==> src/rtl/l4_slot_scheduler.sv <==
// Four-slot buffer scheduler: round-robin grants of free slots to four writers,
// completion-ordered read queue and a single-reader offer/drain handshake.
module l4_slot_scheduler #(
    parameter int unsigned      SBITS    = 4,
    parameter logic [SBITS-1:0] ST_EMPTY = SBITS'(4'h0),
    parameter logic [SBITS-1:0] ST_ALLOC = SBITS'(4'h1),
    parameter logic [SBITS-1:0] ST_FULL  = SBITS'(4'h2),
    parameter logic [SBITS-1:0] ST_DRAIN = SBITS'(4'h3)
) (
    input  logic                  clk,
    input  logic                  resetn,
    input  logic                  flush,
    input  logic [3:0]            req,
    input  logic [3:0]            done_wr,
    output logic [3:0]            gnt,
    output logic [1:0]            gnt_slot,
    output logic                  rd_valid,
    output logic [1:0]            rd_slot,
    input  logic                  rd_ack,
    input  logic                  rd_done,
    output logic [4*SBITS-1:0]    slot_status,
    output logic [2:0]            free_count
);

    localparam int unsigned NW = 4;
    localparam int unsigned NS = 4;
    localparam int unsigned SW = 2;
    localparam int unsigned CW = 3;

    typedef enum logic [1:0] {R_IDLE, R_OFFER, R_BUSY} r_state_e;

    logic [SBITS-1:0] status_q [NS];
    logic [SBITS-1:0] status_d [NS];
    logic [NW-1:0]    own_vld_q, own_vld_d;
    logic [SW-1:0]    own_slot_q [NW];
    logic [SW-1:0]    own_slot_d [NW];
    logic [SW-1:0]    rq_mem_q [NS];
    logic [SW-1:0]    rq_mem_d [NS];
    logic [SW-1:0]    rq_head_q, rq_head_d;
    logic [CW-1:0]    rq_cnt_q, rq_cnt_d;
    r_state_e         r_state_q, r_state_d;
    logic [SW-1:0]    drain_slot_q, drain_slot_d;
    logic [SW-1:0]    rr_q, rr_d;
    logic [NW-1:0]    gnt_q, gnt_d;
    logic [SW-1:0]    gnt_slot_q, gnt_slot_d;
    logic             rd_valid_q, rd_valid_d;
    logic [SW-1:0]    rd_slot_q, rd_slot_d;
    logic [CW-1:0]    free_count_q, free_count_d;

    logic             any_empty_c;
    logic [SW-1:0]    empty_slot_c;
    logic             win_vld_c;
    logic [SW-1:0]    win_c;
    logic [SW-1:0]    cand_c;
    logic [SW-1:0]    wr_idx_c;

    // Lowest-index free slot, and round-robin winner starting at rr_q.
    always_comb begin
        any_empty_c  = 1'b0;
        empty_slot_c = '0;
        for (int s = NS - 1; s >= 0; s--) begin
            if (status_q[s] == ST_EMPTY) begin
                any_empty_c  = 1'b1;
                empty_slot_c = SW'(s);
            end
        end
        win_vld_c = 1'b0;
        win_c     = '0;
        cand_c    = '0;
        for (int k = NW - 1; k >= 0; k--) begin
            cand_c = rr_q + SW'(k);
            if (req[cand_c] && !own_vld_q[cand_c]) begin
                win_vld_c = 1'b1;
                win_c     = cand_c;
            end
        end
        win_vld_c = win_vld_c & any_empty_c;
    end

    // Slot status, ownership, read queue and read FSM next state.
    always_comb begin
        status_d     = status_q;
        own_vld_d    = own_vld_q;
        own_slot_d   = own_slot_q;
        rq_mem_d     = rq_mem_q;
        rq_head_d    = rq_head_q;
        rq_cnt_d     = rq_cnt_q;
        r_state_d    = r_state_q;
        drain_slot_d = drain_slot_q;
        rr_d         = rr_q;
        gnt_d        = '0;
        gnt_slot_d   = '0;
        wr_idx_c     = '0;

        if (flush) begin
            for (int s = 0; s < NS; s++) begin
                status_d[s] = ST_EMPTY;
            end
            own_vld_d = '0;
            rq_head_d = '0;
            rq_cnt_d  = '0;
            r_state_d = R_IDLE;
        end else begin
            if (win_vld_c) begin
                gnt_d[win_c]         = 1'b1;
                gnt_slot_d           = empty_slot_c;
                status_d[empty_slot_c] = ST_ALLOC;
                own_vld_d[win_c]     = 1'b1;
                own_slot_d[win_c]    = empty_slot_c;
                rr_d                 = win_c + SW'(1);
            end

            if (r_state_q == R_OFFER && rd_ack) begin
                status_d[rq_mem_q[rq_head_q]] = ST_DRAIN;
                drain_slot_d = rq_mem_q[rq_head_q];
                rq_head_d    = rq_head_q + SW'(1);
                rq_cnt_d     = rq_cnt_q - CW'(1);
                r_state_d    = R_BUSY;
            end else if (r_state_q == R_BUSY && rd_done) begin
                status_d[drain_slot_q] = ST_EMPTY;
                r_state_d = R_IDLE;
            end

            // Completions enter the queue in ascending writer order.
            for (int w = 0; w < NW; w++) begin
                if (done_wr[w] && own_vld_q[w]) begin
                    status_d[own_slot_q[w]] = ST_FULL;
                    own_vld_d[w]       = 1'b0;
                    wr_idx_c           = rq_head_d + rq_cnt_d[SW-1:0];
                    rq_mem_d[wr_idx_c] = own_slot_q[w];
                    rq_cnt_d           = rq_cnt_d + CW'(1);
                end
            end

            if (r_state_d == R_IDLE && rq_cnt_d != '0) begin
                r_state_d = R_OFFER;
            end
        end

        rd_valid_d   = (r_state_d == R_OFFER);
        rd_slot_d    = rq_mem_d[rq_head_d];
        free_count_d = '0;
        for (int s = 0; s < NS; s++) begin
            if (status_d[s] == ST_EMPTY) begin
                free_count_d = free_count_d + CW'(1);
            end
        end
    end

    always_ff @(posedge clk or negedge resetn) begin
        if (!resetn) begin
            for (int s = 0; s < NS; s++) begin
                status_q[s] <= ST_EMPTY;
                rq_mem_q[s] <= '0;
            end
            for (int w = 0; w < NW; w++) begin
                own_slot_q[w] <= '0;
            end
            own_vld_q    <= '0;
            rq_head_q    <= '0;
            rq_cnt_q     <= '0;
            r_state_q    <= R_IDLE;
            drain_slot_q <= '0;
            rr_q         <= '0;
            gnt_q        <= '0;
            gnt_slot_q   <= '0;
            rd_valid_q   <= 1'b0;
            rd_slot_q    <= '0;
            free_count_q <= CW'(NS);
        end else begin
            status_q     <= status_d;
            rq_mem_q     <= rq_mem_d;
            own_slot_q   <= own_slot_d;
            own_vld_q    <= own_vld_d;
            rq_head_q    <= rq_head_d;
            rq_cnt_q     <= rq_cnt_d;
            r_state_q    <= r_state_d;
            drain_slot_q <= drain_slot_d;
            rr_q         <= rr_d;
            gnt_q        <= gnt_d;
            gnt_slot_q   <= gnt_slot_d;
            rd_valid_q   <= rd_valid_d;
            rd_slot_q    <= rd_slot_d;
            free_count_q <= free_count_d;
        end
    end

    always_comb begin
        slot_status = '0;
        for (int s = 0; s < NS; s++) begin
            slot_status[s*SBITS +: SBITS] = status_q[s];
        end
    end

    assign gnt        = gnt_q;
    assign gnt_slot   = gnt_slot_q;
    assign rd_valid   = rd_valid_q;
    assign rd_slot    = rd_slot_q;
    assign free_count = free_count_q;

endmodule

==> config.mk <==
export PLATFORM = ihp-sg13g2
export DESIGN_NAME = l4_slot_scheduler
export DESIGN_NICKNAME = d
export VERILOG_FILES = /design/src/rtl/l4_slot_scheduler.sv
export SDC_FILE = /design/constraint.sdc
export NUM_CORES = 1
export LEC_CHECK = 0
export ABC_AREA = 1
export BUFFER_PORTS_ARGS = -buffer_cell sg13g2_buf_2
export CAP_MARGIN = 25
export CORE_ASPECT_RATIO = 0.75
export CORE_MARGIN = 22
export CORE_UTILIZATION = 40
export CTS_CLUSTER_SIZE = 8
export DETAILED_ROUTE_END_ITERATION = 8
export SLEW_MARGIN = 20
export SYNTH_ARGS = -nofsm -noshare
export SYNTH_HDL_FRONTEND = slang
export SYNTH_SLANG_ARGS = --single-unit
==> constraint.sdc <==
create_clock -name clk -period 1.75 [get_ports clk]
set_input_delay 0.0875 -clock clk [delete_from_list [all_inputs] [get_ports clk]]
set_output_delay 0.0875 -clock clk [all_outputs]
set_load 0.1 [all_outputs]
# After elaboration in Yosys (flattened, before gate mapping)
# Cells that the tools add are included.
word_totals:
  in_bits: 13
  romBits: 0
  out_inout_bits: 28
  mem_bits_rw: 0
  latchBits: 0
  mem_count: 0
  register_bits: 59
op_classes:
  n_shift: 0
  add_sub_neg: 17
  eq_ne: 3
  reduce_logical: 44
  muxes: 123
  mul: 0
  magnitude_cmp: 32
  bitwise_logic: 37
  n_div: 0
op_table:
  columns: ["operator", "count"]
  rows:
  - ["16-bit 2-to-1 mux", 13]
  - ["8-bit 2-to-1 mux", 8]
  - ["12-bit bitwise AND", 5]
  - ["12-bit inverter", 5]
  - ["4-bit demux with 2-bit select", 7]
  - ["2-bit 2-to-1 mux", 27]
  - ["4-bit 2-to-1 mux", 11]
  - ["3-bit greater-or-equal comparator, second input constant", 14]
  - ["3-bit 2-to-1 mux", 14]
  - ["2-bit inverter with 3-bit output", 14]
  - ["8-bit bitwise mux", 5]
  - ["3-bit by 1-bit less-than comparator with 1-bit output, second input constant", 12]
  - ["4-bit zero test", 8]
  - ["1-bit logical AND", 24]
  - ["4-bit OR", 6]
  - ["1-bit 2-to-1 mux", 22]
  - ["3-bit by 1-bit adder with 3-bit output, second input constant", 7]
  - ["2-bit demux with 2-bit select", 5]
  - ["16-bit bitwise AND", 1]
  - ["1-bit binary-select mux with 2-bit select", 8]
  - ["16-bit inverter", 1]
  - ["2-bit by 3-bit less-than comparator with 1-bit output, second input constant", 5]
  - ["3-bit nonzero test", 5]
  - ["2-bit adder", 4]
  - ["other kinds (16)", 25]

# Depth between registers and ports, before layout
# Gate-level depths: netlist of the first run.
depth:
  ltp_word: 38
  mapped_depth: 22

# Worst setup path before layout of the first run
# Ideal clock, no wire load.
synth_path:
  kind: "register to register"
  startpoint: "register status_q, in the netlist slot_status[1]"
  endpoint: "register free_count_q[1] (netlist: free_count[1])"
  stages_incl_launch_ff: 13
  arrival_ns: 1.617
  setup_ns: 0.123
  slack_ns: 0.010
  required_time_ns: 1.627
  path_cell_list: "dfrbpq_1 -> nor4_1 -> inv_1 -> nand2_1 -> nor2_1 -> nand2_1 -> inv_1 -> nand2_1 -> a21oi_1 -> nor4_1 -> xnor2_1 -> nand2_1 -> xnor2_1"
synth_rtl:
  columns: ["item", "line", "rtl"]
  rows:
  - ["from (decl)", "32", "logic [SBITS-1:0] status_q [NS];"]
  - ["from (signal assigned)", "171", "status_q <= status_d;"]
  - ["to (signal assigned)", "169", "free_count_q <= CW'(NS);"]
  - ["to (signal assigned)", "184", "free_count_q <= free_count_d;"]
  - ["to (decl)", "48", "logic [CW-1:0] free_count_q, free_count_d;"]

==> results.cfg, run 1 <==
[yosys]
ys_seq_area_frac = 0.410
yosys_warnings = 1
syn-num-nets = 570
synthCells = 557
syn_avg_cell_area_um2 = 12.6
synthTopCellsByArea = dfrbpq_1, nand2_1, nand3_1
syn_area_mm2 = 0.00705
yosysUniqueCellTypes = 31
yosysTopAreaCell = dfrbpq_1
ys_ff_latch = 59
synth_top_area_frac = 0.410

[final_layout]
final_core_util = 0.543
multi_input_area_mm2 = 0.00389
insertedDiodeCount = 0
drive_above_1_share = 0.227
n_fill_cell = 1035
nets = 755
area_delta_synth_final_pct = 33.8
mostFrequentLayoutCell = nand2_1
regArea_mm2 = 0.00290
final_cell_mix = nand2_1, buf_1, inv_1, nand3_1, dfrbpq_1

[worst_setup_path]
crit_arrival_ps = 2110
cp_slowest_stage_delay_ps = 190
start_kind = register
cpMostUsedCell = nand3_1
critPathKind = register to register
critPathMaxFanout = 4
cp_cell_sequence = inv_4 > nand3_1 > nand2_2 > nand3_1 > nand3_1 > buf_4 > nand3_1 > buf_4 > nand2_2 > nand3_1 > nand3_1 > nand3_1 > nand2_1 > nand3_1 > nand2_1 > a21oi_2 > nor2_2
required_ps = 1920
slowest_stage = dfrbpq_2
cp-end-kind = register

[clocking]
cts_buffers = 17
clock_path_buffers = 2
clk_latency_ps = 290
cts_tree = done
htreeDepth = 4
postCtsHoldBufs = 0
clkTransAtPathRegs_ps = 30
clock-sinks = 59
clockRootBuffer = buf_8

[sta]
rsz0062_at_grt = true
setup_tns_ps = -1300
drv_slew = 0
drv_fanout = 1
fin_hold_ws_ps = 52.8
final.setup_skew_ps = 5.92
period_minus_slack_ps = 1940
fmax_mhz = 515
worst_pin_slew_ps = 307
period_share = 1.11
slew_headroom = 0.877
hold_viol = 0
worst_slack_ps = -193
setup_viol = 14

[detailed_routing]
drt_iter0_drc = 267
ant_nets = 0
vias = 4299
post_drt_wl_per_cell_um = 22.8
viasPerCell = 5.77
drt_wl_total_um = 17000
drc = 0
first_pass_iters = 4

[place]
gp_congestion = 0.548
io_buffers = 40
dpl.hpwl_um = 13000

[grt]
grt_max_degree = 17
grt_pass1_wl_um = 27000
grtUsageTotal = 0.0740
gr-total-overflow = 0
grt_pass1_vias = 4321
grt_antenna_before_repair = 0

[floorplanning]
initial_core_util = 0.406
die_area_mm2 = 0.0313
die_h_um = 159
floorplan.core_area_mm2 = 0.0174
n_tap_cell = 0
die_w_um = 197
num_rows = 30
ios = 41

[worst_hold_path]
hold_class = input pin to asynchronous set/reset pin

[pwr]
design_power_total_mw = 8.38
p_leak_nw = 548
power_density_mw_per_mm2 = 889
ir_drop_uv = 28200

[flow_run]
cap_violations = 0

[status]
status = finished, violations left
violations = fanout limit, setup timing
==> through the flow <==
step,std cells,worst slack [ps],instance area [um2]
floorplan,557,10.1,7050
global placement,682,-183,8050
detailed placement,682,-176,8050
CTS,728,-116,9150
global route,745,-388,9430
finish,745,-193,9430
==> logic make-up (layout without fill, tap and decap cells) <==
kind of cell    Yosys count  in the layout  synth area share
xor+xnor                 16             16            0.0330
buf+inv                  78            266            0.0682
compound gates           76             76             0.101
mux                       1              1           0.00258
flops                    59             59             0.410
simple gates            327            327             0.385
==> per-layer routing <==
layer | routed length, um | global-route usage | vias up
Metal1 | - | - | 2221
Metal2 | 8420 | 0.177 | 1942
Metal3 | 7920 | 0.124 | 136
Metal4 | 649 | 0 | 0
Metal5 | 0 | 0 | -
==> sequential cells by signal, summed over array words and instances (netlist names) <==
name / count
rd_slot: 2
rq_mem_q: 8
gnt: 4
rq_head_q: 2
own_vld_q: 4
rr_q: 2
r_state_q: 2
rd_valid: 1
gnt_slot: 2
rq_cnt_q: 3
free_count: 3
slot_status: 16
own_slot_q: 8
drain_slot_q: 2
==> timing repair <==
item / in CTS / in global routing
resized for setup: 33 / 37
cloned: 0 / 0
setup buffers: 26 / 40
setup endpoints to repair: 14 / 29
pin swaps: 30 / 35
==> cell usage after synthesis <==
cell type  instances
a22oi_1            6
or2_1              1
buf_4              3
mux2_1             1
and3_1             3
inv_1             64
nor2_1            53
nor3_1             9
nor2_2             2
dfrbpq_1          59
a21oi_1           38
nor4_1             5
nor3_2             1
nand4_1            1
nand2b_1           8
and2_1             3
inv_4              2
nand2_1          144
xnor2_1           13
nor2b_2            1
nand3b_1           7
nand2_2           23
a21oi_2            1
o21ai_1           30
xor2_1             3
buf_1              5
nand3_1           63
buf_2              1
a221oi_1           1
inv_2              3
nor2b_1            3
==> worst paths after layout <==
check / slack [ps] / endpoint / from / depth (start not counted)
worst max-delay path: -190 / rd_slot[1] / r_state_q[1] / 17
worst min-delay path: 50 / rq_mem_q[7] / resetn / 1
worst max register to register: -190 / rd_slot[1] / r_state_q[1] / 17
worst min register to register: 300 / slot_status[10] / slot_status[10] / 2
max in group asynchronous: 1140 / gnt_slot[0] / resetn / 3
min in group clk: 60 / slot_status[2] / flush / 3
==> power by group <==
part           total (mW)  switching [mW]  internal [mW]
combinational        3.81            2.41           1.40
sequential           2.69           0.202           2.49
clock                1.89           0.517           1.37
==> critical path: cells and delay by family, from the launching register on <==
kind            cells  cell delay (ps)
flops               1              190
compound gates      1               70
buf+inv             3              240
simple gates       13             1330
==> cell type report <==
class	count	area share
Sequential cell	59	0.307
Timing Repair Buffer	175	0.156
Inverter	69	0.0420
Multi-Input combinational cell	420	0.412
Clock buffer	17	0.0795
Clock inverter	5	0.00289
Note: power is estimated with default switching activity, not from simulation.
==> run 2: changes to the inputs <==
Settings changed: CTS_BUF_LIST set to sg13g2_buf_4.
==> run 2 against run 1 <==
Register-to-register slack about the same. Largest cell class unchanged. Worst setup slack better by 1.9 ps. The flow still finishes with violations (fanout limit, setup timing). First-iteration DRC count down 4.9%.
==> results.cfg, run 2 (synthesis results as in run 1) <==
[worst_setup_path]
cp-end-kind = register
required_ps = 1910
start_kind = register
critPathMaxFanout = 5
cp_cell_sequence = inv_4 > nand3_1 > buf_2 > nand2_1 > nand2_1 > nor2_1 > nand2_1 > nand2_2 > nand2_2 > nand2_2 > nand2_2 > nand3_1 > nand3_1 > nand2_2 > nand2_2 > buf_2 > nand2_2 > nand3_1 > nand2_2 > a21oi_2 > nor2_2
crit_arrival_ps = 2100
critPathKind = register to register
slowest_stage = dfrbpq_2
cpMostUsedCell = nand2_2
cp_slowest_stage_delay_ps = 200

[place]
gp_congestion = 0.548
io_buffers = 40
placed_cells = 682
placed_area_mm2 = 0.00805
dpl.hpwl_um = 13000

[final_layout]
final_cell_mix = buf_1, nand2_1, inv_1, nand3_1, buf_2
mostFrequentLayoutCell = buf_1
nets = 765
drive_above_1_share = 0.242
largest_register_ffs = 16
final_area_mm2 = 0.00904
insertedDiodeCount = 0
area_delta_synth_final_pct = 28.3
n_fill_cell = 1075
final_cells = 755

[pwr]
ir_drop_uv = 15400
design_power_total_mw = 7.23
p_leak_nw = 556
power_density_mw_per_mm2 = 800

[sta]
rsz0062_at_grt = true
period_minus_slack_ps = 1940
setup_viol = 12
worst_pin_slew_ps = 370
setup_tns_ps = -1260
period_share = 1.11
final.setup_skew_ps = 7.40
drv_slew = 0
fin_hold_ws_ps = 68.2
slew_headroom = 0.852
fmax_mhz = 515
hold_viol = 0
worst_slack_ps = -191
drv_fanout = 1

[detailed_routing]
post_drt_wl_per_cell_um = 22.3
vias = 4338
drc = 0
first_pass_iters = 5
viasPerCell = 5.75
ant_nets = 0
drt_wl_total_um = 16800
drt_iter0_drc = 254

[clocking]
clock_path_buffers = 2
cts_buffers = 17
clkTransAtPathRegs_ps = 40
clk_latency_ps = 280
htreeDepth = 4
clock-sinks = 59
clockRootBuffer = buf_4
cts_tree = done

[floorplanning]
num_rows = 30
die_w_um = 197
n_tap_cell = 0
die_h_um = 159
floorplan.core_area_mm2 = 0.0174
initial_core_util = 0.406
ios = 41
die_area_mm2 = 0.0313

[worst_hold_path]
hold_class = input pin to asynchronous set/reset pin

[grt]
grt_pass1_wl_um = 27000
grt_antenna_before_repair = 0
grt_max_degree = 17
gr-total-overflow = 0
grt_pass1_vias = 4342
grtUsageTotal = 0.0732

[status]
status = finished, violations left
violations = fanout limit, setup timing

[flow_run]
cap_violations = 0
==> run 2: cell count changes in the layout (fill, tap and decap cells not counted), moves of 6 or more <==
cell	delta
buf_1	+8
buf_16	-16
buf_4	+19
nor2_1	-6
nor2_2	+6
==> run 2: cell type report <==
type	count	area (um2)	share of cell area
flip-flops and latches	59	2900	0.320
repair buffers	185	1550	0.171
multi-input cells	420	3920	0.434
inverters	69	399	0.0442
clock buffers	17	247	0.0273
clock inverters	5	27.2	0.00301
==> run 2: layer usage <==
metal   vias up  wire length, um  GRT usage
Metal4        3              622          0
Metal5        -                6          0
Metal1     2240                -          -
Metal3      127             7890      0.123
Metal2     1968             8320      0.175
==> run 2: through the flow <==
stage                     utilization  setup WS (ps)
after floorplan                     -           10.1
after global routing            0.521           -416
final                           0.521           -191
after detailed placement        0.464           -176
after CTS                       0.501           -124
after global placement          0.464           -183
==> run 2: worst paths after layout <==
check	cells after the start	start	slack, ps	to
max	21	r_state_q[1]	-190	rd_slot[0]
min	1	resetn	70	rq_head_q[1]
max reg2reg	21	r_state_q[1]	-190	rd_slot[0]
min reg2reg	2	slot_status[6]	310	slot_status[6]
max in group asynchronous	3	resetn	1130	gnt_slot[0]
min in group clk	3	flush	90	own_vld_q[3]
==> run 2: timing repair <==
action                                  in CTS  in global routing
hold buffers                                 0                  0
resized for setup                           42                 43
pin swaps                                   43                 40
setup buffers                               32                 46
cloned                                       0                  0
endpoints found under the setup margin      14                 29
==> run 2: worst max-delay path, delay by kind of cell (launching register included) <==
| kind | cells | cell delay [ps] |
|---|---|---|
| AO/OA/AOI/OAI | 1 | 60 |
| buffers and inverters | 3 | 250 |
| flip-flops | 1 | 200 |
| AND/OR/NAND/NOR | 17 | 1340 |
==> run 2: power by group <==
| part | total, mW | switching [mW] | internal [mW] |
|---|---|---|---|
| sequential | 2.69 | 0.207 | 2.48 |
| combinational | 3.85 | 2.42 | 1.43 |
| clock | 0.694 | 0.333 | 0.361 |
==> run 3: changes to the inputs <==
Settings changed: MAX_ROUTING_LAYER set to Metal4.
==> run 3 against run 2 <==
The flow still finishes with violations (fanout limit, setup timing). Combinational power about the same. Critical path depth unchanged. Clock power up 0.6%. Design area up 0.32%. Worst setup slack worse by 12 ps. Sequential power about the same. Largest power group unchanged. Highest routed layer is now Metal4.
==> results.cfg, run 3 (synthesis results as in run 1) <==
[status]
status = finished, violations left
violations = fanout limit, setup timing

[sta]
period_minus_slack_ps = 1950
drv_slew = 0
period_share = 1.12
worst_slack_ps = -203
drv_fanout = 1
slew_headroom = 0.849
final.setup_skew_ps = 7.41
worst_pin_slew_ps = 378
rsz0062_at_grt = true
hold_viol = 0
fmax_mhz = 512
setup_viol = 12

[grt]
grt_antenna_before_repair = 0
grt_pass1_vias = 4355
grt_pass1_wl_um = 27100
gr-total-overflow = 0
grtUsageTotal = 0.102
grt_max_degree = 17

[detailed_routing]
drt_wl_total_um = 16800
drc = 0
vias = 4320
wl_metal2_um = 8180
viasPerCell = 5.71
ant_nets = 0
first_pass_iters = 4
highest_layer = Metal4
post_drt_wl_per_cell_um = 22.2
drt_iter0_drc = 241
wl_metal4_um = 711
metal3WireLength_um = 7950

[place]
pre_cts_slack_ps = -176
gp_congestion = 0.674
dpl.hpwl_um = 13000
placed_area_mm2 = 0.00805
io_buffers = 40

[clocking]
postCtsHoldBufs = 0
cts_buffers = 17
cts_tree = done
clock_path_buffers = 2
htreeDepth = 4
clkTransAtPathRegs_ps = 40
clockRootBuffer = buf_4
clock-sinks = 59
clk_latency_ps = 280

[worst_setup_path]
critPathKind = register to register
critPathMaxFanout = 5
cp-end-kind = register
crit_arrival_ps = 2120
start_kind = register
required_ps = 1920

[final_layout]
mostFrequentLayoutCell = buf_1
area_delta_synth_final_pct = 28.7
insertedDiodeCount = 0
drive_above_1_share = 0.240
largest_register_ffs = 16
n_fill_cell = 1072
final_cell_mix = buf_1, nand2_1, inv_1, nand3_1, nand2_2
nets = 767
final_area_mm2 = 0.00907

[worst_hold_path]
hold_class = input pin to asynchronous set/reset pin

[flow_run]
cap_violations = 0

[floorplanning]
n_tap_cell = 0
die_h_um = 159
die_w_um = 197
floorplan.core_area_mm2 = 0.0174
die_area_mm2 = 0.0313
initial_core_util = 0.406
ios = 41
num_rows = 30

[pwr]
power_density_mw_per_mm2 = 799
ir_drop_uv = 15200
design_power_total_mw = 7.24
p_leak_nw = 554
[run 3: critical path, cell delays in order (launching register included)]
cell and delay (ps):
dfrbpq_2 200, inv_4 30, nor2b_2 150, nand2_2 110, nand2_2 60, nand2_2 70, nand3_1 50, buf_4 110
nand3_1 140, buf_1 110, nand2_2 50, nor2_2 50, inv_2 30, nand3_1 140, nand2_2 90, nand2_2 70
buf_2 80, nand2_2 30, nand3_1 100, nand2_2 60, a21oi_2 60, nor2_2 50
[run 3: what timing repair did]
| action | 4_1_cts | 5_1_grt |
|---|---|---|
| setup buffers | 32 | 35 |
| pin swaps | 43 | 40 |
| resized for setup | 42 | 43 |
| endpoints found under the setup margin | 14 | 29 |
[run 3: path summary, 6_finish.rpt]
check / from / endpoint / slack, ps / cells past startpoint
hold / removal: resetn / rq_head_q[1] / 60 / 1
min in group clk: flush / own_vld_q[3] / 80 / 3
max in group asynchronous: resetn / gnt_slot[0] / 1130 / 3
setup / recovery: r_state_q[1] / rd_slot[0] / -200 / 21
setup reg to reg: r_state_q[1] / rd_slot[0] / -200 / 21
hold reg to reg: slot_status[6] / slot_status[6] / 310 / 2
[run 3: where the power goes]
part | total [mW] | internal (mW) | switching, mW
Combinational | 3.86 | 1.45 | 2.41
Clock | 0.698 | 0.361 | 0.337
Sequential | 2.69 | 2.48 | 0.206
Total | 7.24 | 4.29 | 2.95
[run 3: cell type report]
class	instances	area [um2]	share of cell area
sequential	59	2900	0.319
multi-input combinational	420	3930	0.433
timing repair buffer	187	1570	0.173
inverter	69	397	0.0438
clock buffer	17	247	0.0272
clock inverter	5	27.2	0.00300
[run 3: metal layers]
metal	GRT usage	vias to the layer above
Metal1	-	2244
Metal2	0.177	1941
Metal4	0	0
Metal5	-	-
Metal3	0.123	135
[run 3: stage by stage]
step,setup TNS [ps],hold slack [ps],cells,util
4_1_cts,-906,57.8,733,0.501
2_1_floorplan,0,185,557,-
6_report,-1620,63.2,757,0.522
5_1_grt,-4550,52.3,757,0.522
3_3_place_gp,-721,293,682,0.464
3_5_place_dp,-842,294,682,0.464
